### config.mk
export PLATFORM = ihp-sg13g2
export DESIGN_NAME = if_fetch_unit
export DESIGN_NICKNAME = d
export VERILOG_FILES = /design/src/rtl/if_fetch_unit.sv
export SDC_FILE = /design/constraint.sdc
export NUM_CORES = 1
export LEC_CHECK = 0
export BUFFER_PORTS_ARGS = -buffer_cell sg13g2_buf_2
export CAP_MARGIN = 20
export CORE_MARGIN = 20
export CORE_UTILIZATION = 53
export CTS_BUF_LIST = sg13g2_buf_2
export DETAILED_ROUTE_END_ITERATION = 8
export PLACE_DENSITY = 0.92
export SLEW_MARGIN = 20
export SYNTH_ARGS = -nofsm -noshare
export SYNTH_HDL_FRONTEND = slang
export SYNTH_SLANG_ARGS = --single-unit
### constraint.sdc
create_clock -name Clk -period 1.76 [get_ports Clk]
set_clock_uncertainty 0.2 [all_clocks]
set_input_delay 0.088 -clock Clk [delete_from_list [all_inputs] [get_ports Clk]]
set_output_delay 0.088 -clock Clk [all_outputs]
set_load 0.01 [all_outputs]
### src/rtl/if_fetch_unit.sv
// ---------------------------------------------------------------------------
// if_fetch_unit
//   Instruction-fetch stage plus the IF/ID pipeline register. A single
//   request is issued to instruction memory at a time over a req/ready
//   handshake. A one-entry skid buffer catches a response that arrives while
//   ID is stalled. The DRAIN state lets a redirect wait out a response that
//   is already in flight.
//
// Ports
//   Clk, Reset          clock, synchronous active-high reset
//   Stall               ID stalled: hold the IF/ID register
//   Flush, NewPC        discard pipeline contents, redirect to NewPC
//   BrTaken, BrAddr     decoder redirect for the instruction in IF/ID
//   InsnReq, InsnAddr   instruction memory request / word address
//   InsnRdy, InsnRdData memory response valid / instruction word
//   IFPC, IFInsn, IFEn  IF/ID register contents
//   Busy                request waiting on memory (InsnReq & ~InsnRdy)
// ---------------------------------------------------------------------------
module if_fetch_unit #(
  parameter logic [29:0] RESET_VECTOR = 30'h0,
  parameter logic [31:0] NOP_INSN     = 32'h0
) (
  input  logic        Clk,
  input  logic        Reset,
  input  logic        Stall,
  input  logic        Flush,
  input  logic [29:0] NewPC,
  input  logic        BrTaken,
  input  logic [29:0] BrAddr,
  output logic        InsnReq,
  output logic [29:0] InsnAddr,
  input  logic        InsnRdy,
  input  logic [31:0] InsnRdData,
  output logic [29:0] IFPC,
  output logic [31:0] IFInsn,
  output logic        IFEn,
  output logic        Busy
);

  localparam logic [1:0] S_FETCH = 2'd0;
  localparam logic [1:0] S_HOLD  = 2'd1;
  localparam logic [1:0] S_DRAIN = 2'd2;

  logic [1:0]  state_q,    state_d;
  logic [29:0] pc_q,       pc_d;
  logic [29:0] req_addr_q, req_addr_d;
  logic [29:0] skid_pc_q,  skid_pc_d;
  logic [31:0] skid_insn_q, skid_insn_d;
  logic [29:0] if_pc_q,    if_pc_d;
  logic [31:0] if_insn_q,  if_insn_d;
  logic        if_en_q,    if_en_d;
  logic        br_take;

  // A branch only counts when it belongs to a valid instruction that is
  // actually leaving ID this cycle; a stalled branch is re-presented later.
  assign br_take = BrTaken & if_en_q & ~Stall & ~Flush;

  always_comb begin
    state_d     = state_q;
    pc_d        = pc_q;
    req_addr_d  = req_addr_q;
    skid_pc_d   = skid_pc_q;
    skid_insn_d = skid_insn_q;
    if_pc_d     = if_pc_q;
    if_insn_d   = if_insn_q;
    if_en_d     = if_en_q;

    case (state_q)
      S_FETCH: begin
        if (Flush) begin
          pc_d      = NewPC;
          if_en_d   = 1'b0;
          if_insn_d = NOP_INSN;
          // An unanswered request must complete before the new address goes out.
          if (InsnRdy) req_addr_d = NewPC;
          else         state_d    = S_DRAIN;
        end else if (Stall) begin
          if (InsnRdy) begin
            skid_pc_d   = req_addr_q;
            skid_insn_d = InsnRdData;
            state_d     = S_HOLD;
          end
        end else if (br_take) begin
          pc_d      = BrAddr;
          if_en_d   = 1'b0;
          if_insn_d = NOP_INSN;
          if (InsnRdy) req_addr_d = BrAddr;
          else         state_d    = S_DRAIN;
        end else if (InsnRdy) begin
          if_pc_d    = req_addr_q;
          if_insn_d  = InsnRdData;
          if_en_d    = 1'b1;
          pc_d       = req_addr_q + 30'd1;
          req_addr_d = req_addr_q + 30'd1;
        end else begin
          if_en_d   = 1'b0;
          if_insn_d = NOP_INSN;
        end
      end

      S_HOLD: begin
        // Skid contents are valid exactly while in HOLD.
        if (Flush) begin
          pc_d       = NewPC;
          req_addr_d = NewPC;
          if_en_d    = 1'b0;
          if_insn_d  = NOP_INSN;
          state_d    = S_FETCH;
        end else if (Stall) begin
          state_d = S_HOLD;
        end else if (br_take) begin
          pc_d       = BrAddr;
          req_addr_d = BrAddr;
          if_en_d    = 1'b0;
          if_insn_d  = NOP_INSN;
          state_d    = S_FETCH;
        end else begin
          if_pc_d    = skid_pc_q;
          if_insn_d  = skid_insn_q;
          if_en_d    = 1'b1;
          pc_d       = skid_pc_q + 30'd1;
          req_addr_d = skid_pc_q + 30'd1;
          state_d    = S_FETCH;
        end
      end

      S_DRAIN: begin
        // Old request stays on the bus until answered; its data is dropped.
        if_en_d   = 1'b0;
        if_insn_d = NOP_INSN;
        if (Flush) pc_d = NewPC;
        if (InsnRdy) begin
          req_addr_d = Flush ? NewPC : pc_q;
          state_d    = S_FETCH;
        end
      end

      default: state_d = S_FETCH;
    endcase
  end

  always_ff @(posedge Clk) begin
    if (Reset) begin
      state_q     <= S_FETCH;
      pc_q        <= RESET_VECTOR;
      req_addr_q  <= RESET_VECTOR;
      skid_pc_q   <= 30'h0;
      skid_insn_q <= NOP_INSN;
      if_pc_q     <= 30'h0;
      if_insn_q   <= NOP_INSN;
      if_en_q     <= 1'b0;
    end else begin
      state_q     <= state_d;
      pc_q        <= pc_d;
      req_addr_q  <= req_addr_d;
      skid_pc_q   <= skid_pc_d;
      skid_insn_q <= skid_insn_d;
      if_pc_q     <= if_pc_d;
      if_insn_q   <= if_insn_d;
      if_en_q     <= if_en_d;
    end
  end

  assign InsnReq  = (state_q != S_HOLD);
  assign InsnAddr = req_addr_q;
  assign Busy     = InsnReq & ~InsnRdy;
  assign IFPC     = if_pc_q;
  assign IFInsn   = if_insn_q;
  assign IFEn     = if_en_q;

endmodule

### Word-level counts from Yosys, hierarchy flattened

Index checks and enable logic that the tools add are counted.

* register bits: 187
* latch bits: 0
* memory bits (writable): 0
* ROM bits: 0
* input port bits: 98
* output and inout bits: 95
* logic and storage cells: 91
* memories: 0

* $add $sub $neg: 2
* $mul: 0
* divide/modulo/power cells: 0
* order comparisons: 0
* equality and inequality tests: 16
* shifts and indexed selects: 0
* muxes and demuxes: 49
* bitwise gates (word level): 7
* reductions and logical operators: 9

Operator list (count)
* $mux W30: 21
* $mux W32: 7
* $pmux W30 S3: 2
* $pmux W32 S3: 1
* $add A30 B1 Y30 const B: 2
* $pmux W30 S2: 1
* $ne A2 B2 Y1 const B: 8
* $mux W2: 6
* $ne A4 B4 Y1 const B: 3
* $mux W1: 9
* $reduce_and A4 Y1: 2
* $reduce_and A8 Y1: 1
* $ne A3 B3 Y1 const B: 2
* $pmux W2 S3: 1
* $reduce_and A3 Y1: 2
* $reduce_and A5 Y1: 1
* $and A1 B1 Y1: 4
* $not A1 Y1: 3
* $pmux W1 S3: 1
* $reduce_bool A3 Y1: 1
* $eq A2 B1 Y1 const B: 1
* $eq A2 B2 Y1 const B: 1
* $logic_not A2 Y1: 1
* $ne A2 B1 Y1 const B: 1
* $reduce_bool A2 Y1: 1

### Longest topological paths before layout

Gate-level depths: netlist (run 1).

* depth in word-level cells: 7
* depth in mapped cells: 10

### Least setup slack after synthesis (run 1)

OpenSTA, ideal clock, no wires.

* path kind: register -> register
* from: register skid_pc_q[2]
* to: register req_addr_q[25] (netlist: InsnAddr[25])
* setup time: 0.141 ns
* arrival: 1.344 ns
* required time: 1.419 ns
* setup slack: 0.076 ns
* stages on the path, launching flop included: 10
* clock period less this slack: 1.684 ns
* path through: dfrbpq_1 > buf_8 > nand4_1 > buf_4 > or3_1 > buf_1 > nor4_1 > mux2_1 > nor4_1 > a221oi_1

* cells in the longest elaborated chain, start to end: 5

RTL lines
* start: declaration: RTL line 47 `logic [29:0] skid_pc_q, skid_pc_d;`
* start signal: assignment: RTL line 156 `skid_pc_q <= skid_pc_d;`
* $add A30 B1 Y30: RTL line 122 `req_addr_d = skid_pc_q + 30'd1;`
* $mux W30: RTL line 111 `end else if (br_take) begin`
* $mux W30: RTL line 109 `end else if (Stall) begin`
* $mux W30: RTL line 103 `if (Flush) begin`
* $pmux W30 S3: RTL line 68 `case (state_q)`
* end signal: assignment: RTL line 155 `req_addr_q <= req_addr_d;`
* end: declaration: RTL line 46 `logic [29:0] req_addr_q, req_addr_d;`

Every way passes these cells. The select of a mux whose other input is x is not followed.
A chain may end at the register's enable or synchronous reset.

### Final worst setup path (run 1)

* from: register skid_pc_q[2]
* to: register req_addr_q[26] (netlist: InsnAddr[26])

The elaborated chain is that of the path after synthesis.

==> impl_metrics.ini, run 1 <==
[placement]
io_buffers = 192
pre_cts_ws_ns = 0.00172
place_area_um2 = 23400
gp_congestion = 0.571
dp_hpwl_um = 42600

[synthesis]
synth.largest_area_cell = dfrbpq_1
synth_commonest_cells = nand2_1, dfrbpq_1, nor2_1
synthTopCellsByArea = dfrbpq_1, nand2_1, a21oi_1
ys_warn_count = 1
syn_avg_cell_area_um2 = 15.0
ys.flop_type = dfrbpq_1
synth.distinct_cells = 34
synth.cell_area_um2 = 19700
netlist_instances = 1313
ys_seq_area_share_pct = 46.4
yosysMostFrequentCell = nand2_1
synth-seq-cells = 187
yosysTopAreaCellShare_pct = 46.4

[floorplanning]
num_tap_cells = 0
die_y_um = 233
core_area_um2 = 36400
die_x_um = 233
ioPinCount = 193
rows = 50
start_util_pct = 54.3
die_area_um2 = 54300

[cts]
cts-root-buf = buf_2
htree_levels = 5
clk_latency_ns = 0.48
cts_buffers = 49
path_clk_slew_ns = 0.11
cts_sinks = 187
cts_tree = done
cts_buffer_depth = 3

[worst_setup_path]
crit_type = reg2reg
end_kind = register
r2r_end = InsnAddr[26]
reg2reg_slack_ns = -0.03
critPathMaxFanout = 5
start_kind = register
required_ns = 1.90
arrival_ns = 1.92
rr_startpoint = skid_pc_q[2]
rr_worst_depth = 9

[sta]
period_needed_ns = 1.79
setup_viol = 5
fin_crit_sh_pct = 101
rsz0062_at_grt = yes
max_freq_mhz = 560
max_slew.worst_pin.slew_ns = 0.292
slew_headroom_pct = 88.4
drv_fanout = 1
final_hold_viol_count = 0
drv_slew = 0
setup_slack_ns = -0.0261

[detailed_routing]
viasPerCell = 6.53
wl_metal3_um = 23900
wl_metal4_um = 8810
num_vias = 12900
wl_metal2_um = 28900
first_pass_iters = 5
totalWireLength_um = 61900
post_drt_wl_per_cell_um = 31.4
drtIter0Drc = 1463
drcViolationCount = 0
antenna_left = 0

[power_and_ir_drop]
ir_drop_mv = 6.31
power.density_nw_per_um2 = 342
netSwitchingPower_mw = 1.92
p_leak_nw = 816
comb_power_share_pct = 14.6
power_frac_seq_pct = 67.3
p_int_mw = 7.10
total_power_mw = 9.02
p_clk_share_pct = 18.2
swShare_pct = 21.3

[cells_and_area]
layout-drive-gt1-share_pct = 16.6
nets = 2069
area_growth_pct = 33.5
stdcell_area_um2 = 26400
antenna_cells = 0
fillerInstances = 1567

[global_route]
antenna_found_initial = 0
grt_pass1_wl_um = 90600
grt.overflow.total = 0
grt_usage_pct = 14.5
grt_max_degree = 17
grt_pass1_vias = 12100

[min_path]
hold_path_depth = 4
worstHoldEndpoint = IFInsn[12]
min_from = InsnRdData[12]
hold_path_class = in2reg

[outcome]
status = finished with violations
violations = max-fanout violations, negative setup slack

[job]
cap_violations = 0
==> kinds of logic after synthesis <==
group | synth area share [%]
and+or+nand+nor | 24.4
AOI/OAI and AO/OA | 16.3
buffers and inverters | 7.88
DFF | 46.4
xor gates and xnor gates | 3.16
muxes | 1.84
other | 0.0368
==> routing by layer <==
metal	up-vias	global-route usage (%)	share of wire, %
Metal1	5830	-	-
Metal2	5827	38.4	47
Metal3	1175	19.7	39
Metal4	50	2.39	14
Metal5	-	0.0826	0.57
==> worst max path at each step <==
| stage | startpoint | end | depth (start not counted) |
|---|---|---|---|
| 6_report | skid_pc_q[2] | InsnAddr[26] | 9 |
| 4_1_cts | InsnAddr[1] | pc_q[21] | 7 |
| 2_1_floorplan | skid_pc_q[2] | InsnAddr[25] | 9 |
| 5_1_grt | skid_pc_q[2] | pc_q[27] | 10 |
| 3_5_place_dp | state_q[0] | pc_q[27] | 8 |
| 3_3_place_gp | InsnAddr[10] | InsnAddr[22] | 7 |
==> state kept, by name, summed over array words and instances (netlist names) <==
name and flops:
IFPC 30, pc_q 30, IFInsn 32, skid_pc_q 30, skid_insn_q 32, IFEn 1, state_q 2, InsnAddr 30
==> through the flow <==
stage / hold slack [ns] / setup TNS [ns] / cells / util (%)
after floorplan: -0.00624 / 0 / 1499 / -
after global placement: 0.0666 / 0 / 1770 / 64.3
after detailed placement: 0.0674 / 0 / 1770 / 64.3
after CTS: 0.0000982 / 0 / 1961 / 71.6
after global routing: -0.0107 / -0.708 / 1974 / 72.5
final: 0.0340 / -0.0885 / 1974 / 72.5
==> final cells by class <==
cell class                      instances  area [µm²]  share of cell area, %
Clock inverter                          5        27.2                  0.103
Tie cell                              187        1360                   5.15
Inverter                               35         192                  0.730
Sequential cell                       187        9170                   34.8
Multi-Input combinational cell        937        9180                   34.8
Clock buffer                           49         445                   1.69
Timing Repair Buffer                  574        5990                   22.7
==> power by group through the flow <==
stage	clock [mW]	sequential [mW]	combinational (mW)
final	1.64	6.07	1.31
after global routing	1.80	6.07	1.42
after CTS	1.57	6.06	1.23
after detailed placement	0	6.17	1.04
after global placement	0	6.16	1.01
after floorplan	0	6.17	0.582
==> cell usage in the layout, fill, tap and decap left out, types with 7 or more instances in the layout <==
cell	n
buf_2	277
nand2_1	194
buf_1	194
tiehi	187
dfrbpq_1	184
dlygate4sd3_1	132
nor2_1	119
a21oi_1	119
o21ai_1	99
nor3_1	86
a221oi_1	61
inv_1	39
nand3_1	37
xnor2_1	28
a22oi_1	22
mux2_1	20
nor2b_1	17
nand4_1	17
xor2_1	15
and2_1	14
nor4_2	13
nand3b_1	12
buf_4	12
and3_1	9
nor4_1	8
buf_8	8
and4_1	7
==> timing repair <==
item,in CTS,in global routing
gates resized for setup,2,42
endpoints found under the hold margin,177,1
hold buffers,131,1
endpoints found under the setup margin,8,107
setup buffers,6,12
pin swaps,4,23
==> worst max-delay path: stages (launching register included) <==
cell,delay (ns)
dfrbpq_1,0.21
nand4_1,0.14
buf_4,0.12
buf_2,0.08
nor4_2,0.14
buf_1,0.14
nand4_1,0.14
xnor2_1,0.15
a221oi_1,0.21
o21ai_1,0.13
Note: power is estimated with default switching activity, not from simulation.
==> inputs of run 2 (changes only) <==
--- a/config.mk
+++ b/config.mk
@@ -8,10 +8,10 @@
 export BUFFER_PORTS_ARGS = -buffer_cell sg13g2_buf_2
 export CAP_MARGIN = 20
 export CORE_MARGIN = 20
-export CORE_UTILIZATION = 53
+export CORE_UTILIZATION = 40
 export CTS_BUF_LIST = sg13g2_buf_2
 export DETAILED_ROUTE_END_ITERATION = 8
-export PLACE_DENSITY = 0.92
+export PLACE_DENSITY = 0.72
 export SLEW_MARGIN = 20
 export SYNTH_ARGS = -nofsm -noshare
 export SYNTH_HDL_FRONTEND = slang
==> constraint.sdc (replaced) <==
create_clock -name Clk -period 1.9 [get_ports Clk]
set_clock_uncertainty 0.2 [all_clocks]
set_input_delay 0.095 -clock Clk [delete_from_list [all_inputs] [get_ports Clk]]
set_output_delay 0.095 -clock Clk [all_outputs]
set_load 0.01 [all_outputs]
==> run 2 against run 1 <==
The run ends with max-fanout violations unresolved. Clock-buffer cell count is the same. Cell count fell by 1.3%. Wire length fell by 8.4%. Global-route usage decreased by 4.0 points. Final area down 1.0%. Combinational power decreased by 11%. Worst hold slack improved by 0.0086 ns. Utilization shrank 19 points. Critical path depth shrank 1.
==> impl_metrics.ini, run 2 (synthesis results as in run 1) <==
[power_and_ir_drop]
p_int_mw = 6.57
p_leak_nw = 1550
netSwitchingPower_mw = 1.69
power_frac_seq_pct = 68.1
p_clk_share_pct = 17.9
power.density_nw_per_um2 = 317
swShare_pct = 20.5
ir_drop_mv = 4.15
comb_power_share_pct = 14.0

[floorplanning]
core_area_um2 = 48600
ioPinCount = 193
die_area_um2 = 68700
start_util_pct = 40.6
die_y_um = 262
num_tap_cells = 0
die_x_um = 262
rows = 58

[worst_setup_path]
crit_chain = and3_2 > nand4_1 > buf_2 > buf_1 > nor4_2 > xor2_1 > a221oi_1 > a21oi_1
required_ns = 2.02
critPathMaxFanout = 6
critPathMaxStageDelay_ns = 0.27
arrival_ns = 1.97
rr_startpoint = InsnAddr[8]
end_kind = register
slowest_stage = a221oi_1
path_buf_inv = 2
crit_start = InsnAddr[8]
crit_type = reg2reg
start_kind = register
critPathTopFamily = simple AND/OR/NAND/NOR gates

[cts]
cts_buffer_depth = 3
htree_levels = 5
cts_sinks = 187
path_clk_slew_ns = 0.10
cts-root-buf = buf_2
clk_latency_ns = 0.47
cts_buffers = 49
cts_tree = done

[global_route]
grt_pass1_wl_um = 83400
grt_pass1_vias = 11600
grt.overflow.total = 0
grt_max_degree = 17
grt_usage_pct = 10.5
antenna_found_initial = 1

[detailed_routing]
antenna_left = 0
highest_layer = Metal5
wl_metal2_um = 28100
drcViolationCount = 0
post_drt_wl_per_cell_um = 29.1
wl_metal3_um = 23800
first_pass_iters = 5
wl_metal4_um = 4680
totalWireLength_um = 56700
drtIter0Drc = 849
viasPerCell = 6.03
num_vias = 11800

[min_path]
hold_path_class = in2reg
min_from = InsnRdData[8]

[sta]
drv_slew = 0
slew_headroom_pct = 87.6
period_needed_ns = 1.85
max_slew.worst_pin.slew_ns = 0.311
drv_fanout = 1
final_hold_viol_count = 0
fin_crit_sh_pct = 97.3
setup_viol = 0
hold-worst-slack_ns = 0.0426
finalSetupTns_ns = 0
max_freq_mhz = 541

[cells_and_area]
layout-drive-gt1-share_pct = 15.3
antenna_cells = 0
final_cell_mix = buf_2, nand2_1, tiehi
final_common_cell = buf_2
stdcell_area_um2 = 26100
nets = 2044
area_growth_pct = 32.2

[outcome]
status = finished with violations
violations = max-fanout violations

[placement]
place_area_um2 = 23200
dp_hpwl_um = 43500
io_buffers = 192
gp_congestion = 0.566

[job]
cap_violations = 0
==> run 2: area by class of cell <==
type                            instances  area [µm²]
Sequential cell                       187        9170
Inverter                               35         192
Multi-Input combinational cell        937        9070
Clock inverter                          5        27.2
Fill cell                            2753       22500
Timing Repair Buffer                  549        5840
Clock buffer                           49         445
Tie cell                              187        1360
==> run 2: path summary, 6_finish.rpt <==
| path | endpoint | slack (ns) | depth (start not counted) |
|---|---|---|---|
| min | IFInsn[8] | 0.04 | 4 |
| min reg2reg | skid_insn_q[29] | 0.11 | 2 |
| max reg2reg | pc_q[19] | 0.05 | 8 |
| max | pc_q[19] | 0.05 | 8 |
==> run 2: routing by layer <==
metal	up-vias	global-route usage [%]
Metal2	5389	26.8
Metal5	-	0
Metal1	5785	-
Metal4	10	0.813
Metal3	571	15.7
==> run 2: timing repair <==
item | 4_1_cts | 5_1_grt
setup endpoints to repair | 0 | 32
resized for setup | 0 | 21
endpoints found under the hold margin | 160 | 6
hold buffers | 136 | 6
setup buffers | 0 | 5
==> run 2: through the flow <==
step | instances | worst slack (ns) | total power, mW | utilization, %
2_1_floorplan | 1499 | 0.216 | 6.25 | -
4_1_cts | 1938 | 0.00563 | 8.22 | 53.2
5_1_grt | 1949 | -0.0127 | 8.56 | 53.7
3_5_place_dp | 1748 | 0.0666 | 6.68 | 47.7
6_report | 1949 | 0.0518 | 8.27 | 53.7
3_3_place_gp | 1747 | 0.0877 | 6.66 | 47.7
==> run 2: power by group through the flow <==
stage | Sequential [mW] | Clock (mW) | Combinational, mW
after global placement | 5.73 | 0 | 0.938
after global routing | 5.63 | 1.66 | 1.27
after detailed placement | 5.73 | 0 | 0.950
final | 5.63 | 1.48 | 1.16
after CTS | 5.62 | 1.48 | 1.12
after floorplan | 5.71 | 0 | 0.539
==> run 2: tightest hold or removal path: stages <==
cell           delay [ns]
dlygate4sd3_1        0.37
buf_2                0.08
a221oi_1             0.10
nor3_1               0.05
==> inputs of run 3 (changes only) <==
--- a/config.mk
+++ b/config.mk
@@ -5,13 +5,14 @@
 export SDC_FILE = /design/constraint.sdc
 export NUM_CORES = 1
 export LEC_CHECK = 0
+export ABC_AREA = 1
 export BUFFER_PORTS_ARGS = -buffer_cell sg13g2_buf_2
 export CAP_MARGIN = 20
 export CORE_MARGIN = 20
 export CORE_UTILIZATION = 40
-export CTS_BUF_LIST = sg13g2_buf_2
+export CTS_BUF_LIST = sg13g2_buf_8 sg13g2_buf_16
 export DETAILED_ROUTE_END_ITERATION = 8
-export PLACE_DENSITY = 0.72
+export PLACE_DENSITY = 0.73
 export SLEW_MARGIN = 20
 export SYNTH_ARGS = -nofsm -noshare
 export SYNTH_HDL_FRONTEND = slang
==> run 3 against run 2 <==
The run ends with max-fanout violations, negative setup slack unresolved. Highest routed layer unchanged. Register-to-register slack lost 1.1 ns. Non-clock buffer count up 29. Clock-buffer cell count stayed put. Sequential share of layout area up 0.33 points. Worst setup slack worse by 1.1 ns. Die area is 7.8% lower. Cell count down 1.2%. Clock power rose to 2.6 times the previous value. Utilization is 5.2 points higher. Critical path type unchanged. Wire length down 11%.
==> impl_metrics.ini, run 3 <==
[worst_setup_path]
path_common_cell = nand2_2
rr_startpoint = skid_pc_q[0]
r2r_end = InsnAddr[28]
critPathMaxStageDelay_ns = 0.19
crit_start = skid_pc_q[0]
crit_chain = nand2_2 > nor2_2 > nand2_2 > nor2_2 > nand3_1 > buf_4 > nor2_2 > nand2_2 > nor2_2 > nand3_1 > nor3_2 > nand4_1 > nor3_2 > buf_2 > nand2_2 > nor3_2 > nand4_1 > buf_2 > nand3_1 > nand2_1 > o21ai_1 > nand3_1 > nand2_2 > a21oi_2
reg2reg_slack_ns = -1.02
critPathMaxFanout = 3
end_kind = register
required_ns = 1.95
rr_worst_depth = 24
crit_type = reg2reg
slowest_stage = dfrbpq_2
start_kind = register
arrival_ns = 2.97

[cells_and_area]
layout-drive-gt1-share_pct = 18.2
final_cell_mix = buf_1, buf_2, o21ai_1
multiInputGateArea_um2 = 7520
area_growth_pct = 44.2
regArea_um2 = 9170
antenna_cells = 0
fillerInstances = 2306
final_common_cell = buf_1
nets = 2020

[sta]
max_freq_mhz = 342
slew_headroom_pct = 88.1
setup_slack_ns = -1.02
max_slew.worst_pin.slew_ns = 0.300
period_needed_ns = 2.92
final_hold_viol_count = 0
finalSetupTns_ns = -25.08
rsz0062_at_grt = yes
drv_fanout = 1
hold-worst-slack_ns = 0.0529
fin_crit_sh_pct = 154
setup_viol = 38
drv_slew = 0

[detailed_routing]
wl_metal3_um = 21500
post_drt_wl_per_cell_um = 26.3
totalWireLength_um = 50600
first_pass_iters = 5
drtIter0Drc = 722
antenna_left = 0
wl_metal2_um = 25400
num_vias = 10900
viasPerCell = 5.67
drcViolationCount = 0
wl_metal4_um = 3670

[placement]
io_buffers = 192
gp_congestion = 0.552
dp_hpwl_um = 36400

[global_route]
grt_max_degree = 17
antenna_found_initial = 0
grt_pass1_wl_um = 77000
grt_pass1_vias = 11100
grt.overflow.total = 0
grt_usage_pct = 10.6

[floorplanning]
num_tap_cells = 0
rows = 55
ioPinCount = 193
core_area_um2 = 43900
start_util_pct = 40.9
die_x_um = 252
die_area_um2 = 63400
die_y_um = 252

[cts]
cts_buffer_depth = 3
cts-root-buf = buf_8
cts_tree = done
cts_buffers = 49
htree_levels = 5
clk_latency_ns = 0.38
path_clk_slew_ns = 0.03
cts_sinks = 187

[power_and_ir_drop]
power.density_nw_per_um2 = 423
ir_drop_mv = 11.9
p_leak_nw = 1310

[synthesis]
synth.largest_area_cell = dfrbpq_1
synth.distinct_cells = 29
syn_avg_cell_area_um2 = 14.9
ys.flop_type = dfrbpq_1
ys_warn_count = 1
ys_seq_area_share_pct = 51.1
synth_commonest_cells = a21oi_1, o21ai_1, dfrbpq_1
synth.cell_area_um2 = 17900
synthTopCellsByArea = dfrbpq_1, a21oi_1, o21ai_1
yosysMostFrequentCell = a21oi_1
yosysTopAreaCellShare_pct = 51.1
netlist_instances = 1205
synth-seq-cells = 187

[min_path]
worstHoldEndpoint = IFEn
hold_path_depth = 3
hold_path_class = in2reg
min_from = Reset

[outcome]
violations = max-fanout violations, negative setup slack
status = finished with violations

[job]
cap_violations = 0
-- run 3: changes by cell type in the layout (fill, tap and decap cells not counted), sizes merged, moves of 14 or more --
| cell | previous run | this run |
|---|---|---|
| nor4 | 21 | 1 |
| nand3 | 37 | 61 |
| inv | 40 | 127 |
| dlygate4sd3 | 142 | 99 |
| o21ai | 99 | 205 |
| mux2 | 20 | 0 |
| nand2 | 194 | 79 |
| and2 | 14 | 0 |
| xnor2 | 28 | 3 |
| nor3 | 88 | 23 |
| buf | 456 | 528 |
| a21oi | 121 | 211 |
| xor2 | 15 | 0 |
-- run 3: report_power, final --
part | switching, mW | internal [mW] | total, mW
Combinational | 0.757 | 0.539 | 1.30
Sequential | 0.130 | 5.73 | 5.86
Clock | 1.27 | 2.51 | 3.78
-- run 3: area by class of cell --
cell class	instances	share of cell area, %
multi-input cells	798	29.1
tie cells	187	5.25
clock inverters	6	0.126
inverters	121	2.64
flip-flops and latches	187	35.5
repair buffers	578	21.6
clock buffers	49	5.82
-- run 3: cell families (layout without fill, tap and decap cells) --
logic type | count (synthesis) | in the layout | synth area share [%]
compound gates | 481 | 481 | 26.0
flops | 187 | 187 | 51.1
other cells | 1 | 187 | 0.0405
simple gates | 314 | 314 | 14.8
xor+xnor | 3 | 3 | 0.243
buf+inv | 219 | 754 | 7.84
-- run 3: per-layer routing --
layer   up-vias  GRT usage, %  share of wire [%]
Metal1     5603             -                  -
Metal3      461          16.0                 42
Metal5        -             0              0.016
Metal2     4846          26.3                 50
Metal4        2          1.29                7.2
-- run 3: stage by stage --
| step | power, mW | area, µm² | std cells | worst slack [ns] | util, % |
|---|---|---|---|---|---|
| floorplan | 6.49 | 19300 | 1391 | -0.754 | - |
| global placement | 6.99 | 22200 | 1733 | -0.667 | 50.6 |
| detailed placement | 7.02 | 22200 | 1733 | -0.761 | 50.6 |
| CTS | 10.9 | 26100 | 1970 | -0.786 | 59.3 |
| global route | 11.3 | 25900 | 1926 | -1.14 | 58.9 |
| finish | 10.9 | 25900 | 1926 | -1.02 | 58.9 |
-- run 3: timing repair --
item | in CTS | in global routing
pin swaps | 25 | 27
endpoints found under the setup margin | 32 | 103
resized for setup | 23 | 27
setup buffers | 87 | 14
hold endpoints to repair | 128 | 0
hold buffers | 99 | 0
-- run 3: worst max path at each step --
stage / endpoint / cells past startpoint / slack, ns
2_1_floorplan: InsnAddr[29] / 20 / -0.75
3_3_place_gp: InsnAddr[28] / 23 / -0.67
3_5_place_dp: pc_q[29] / 23 / -0.76
4_1_cts: pc_q[29] / 24 / -0.79
5_1_grt: pc_q[29] / 25 / -1.14
6_report: InsnAddr[28] / 24 / -1.02
-- run 3: critical path: cells and delay by family (launching register included) --
family / cells / cell delay [ns]
and+or+nand+nor: 19 / 1.86
buffers and inverters: 3 / 0.36
DFF: 1 / 0.19
AOI/OAI and AO/OA: 2 / 0.19
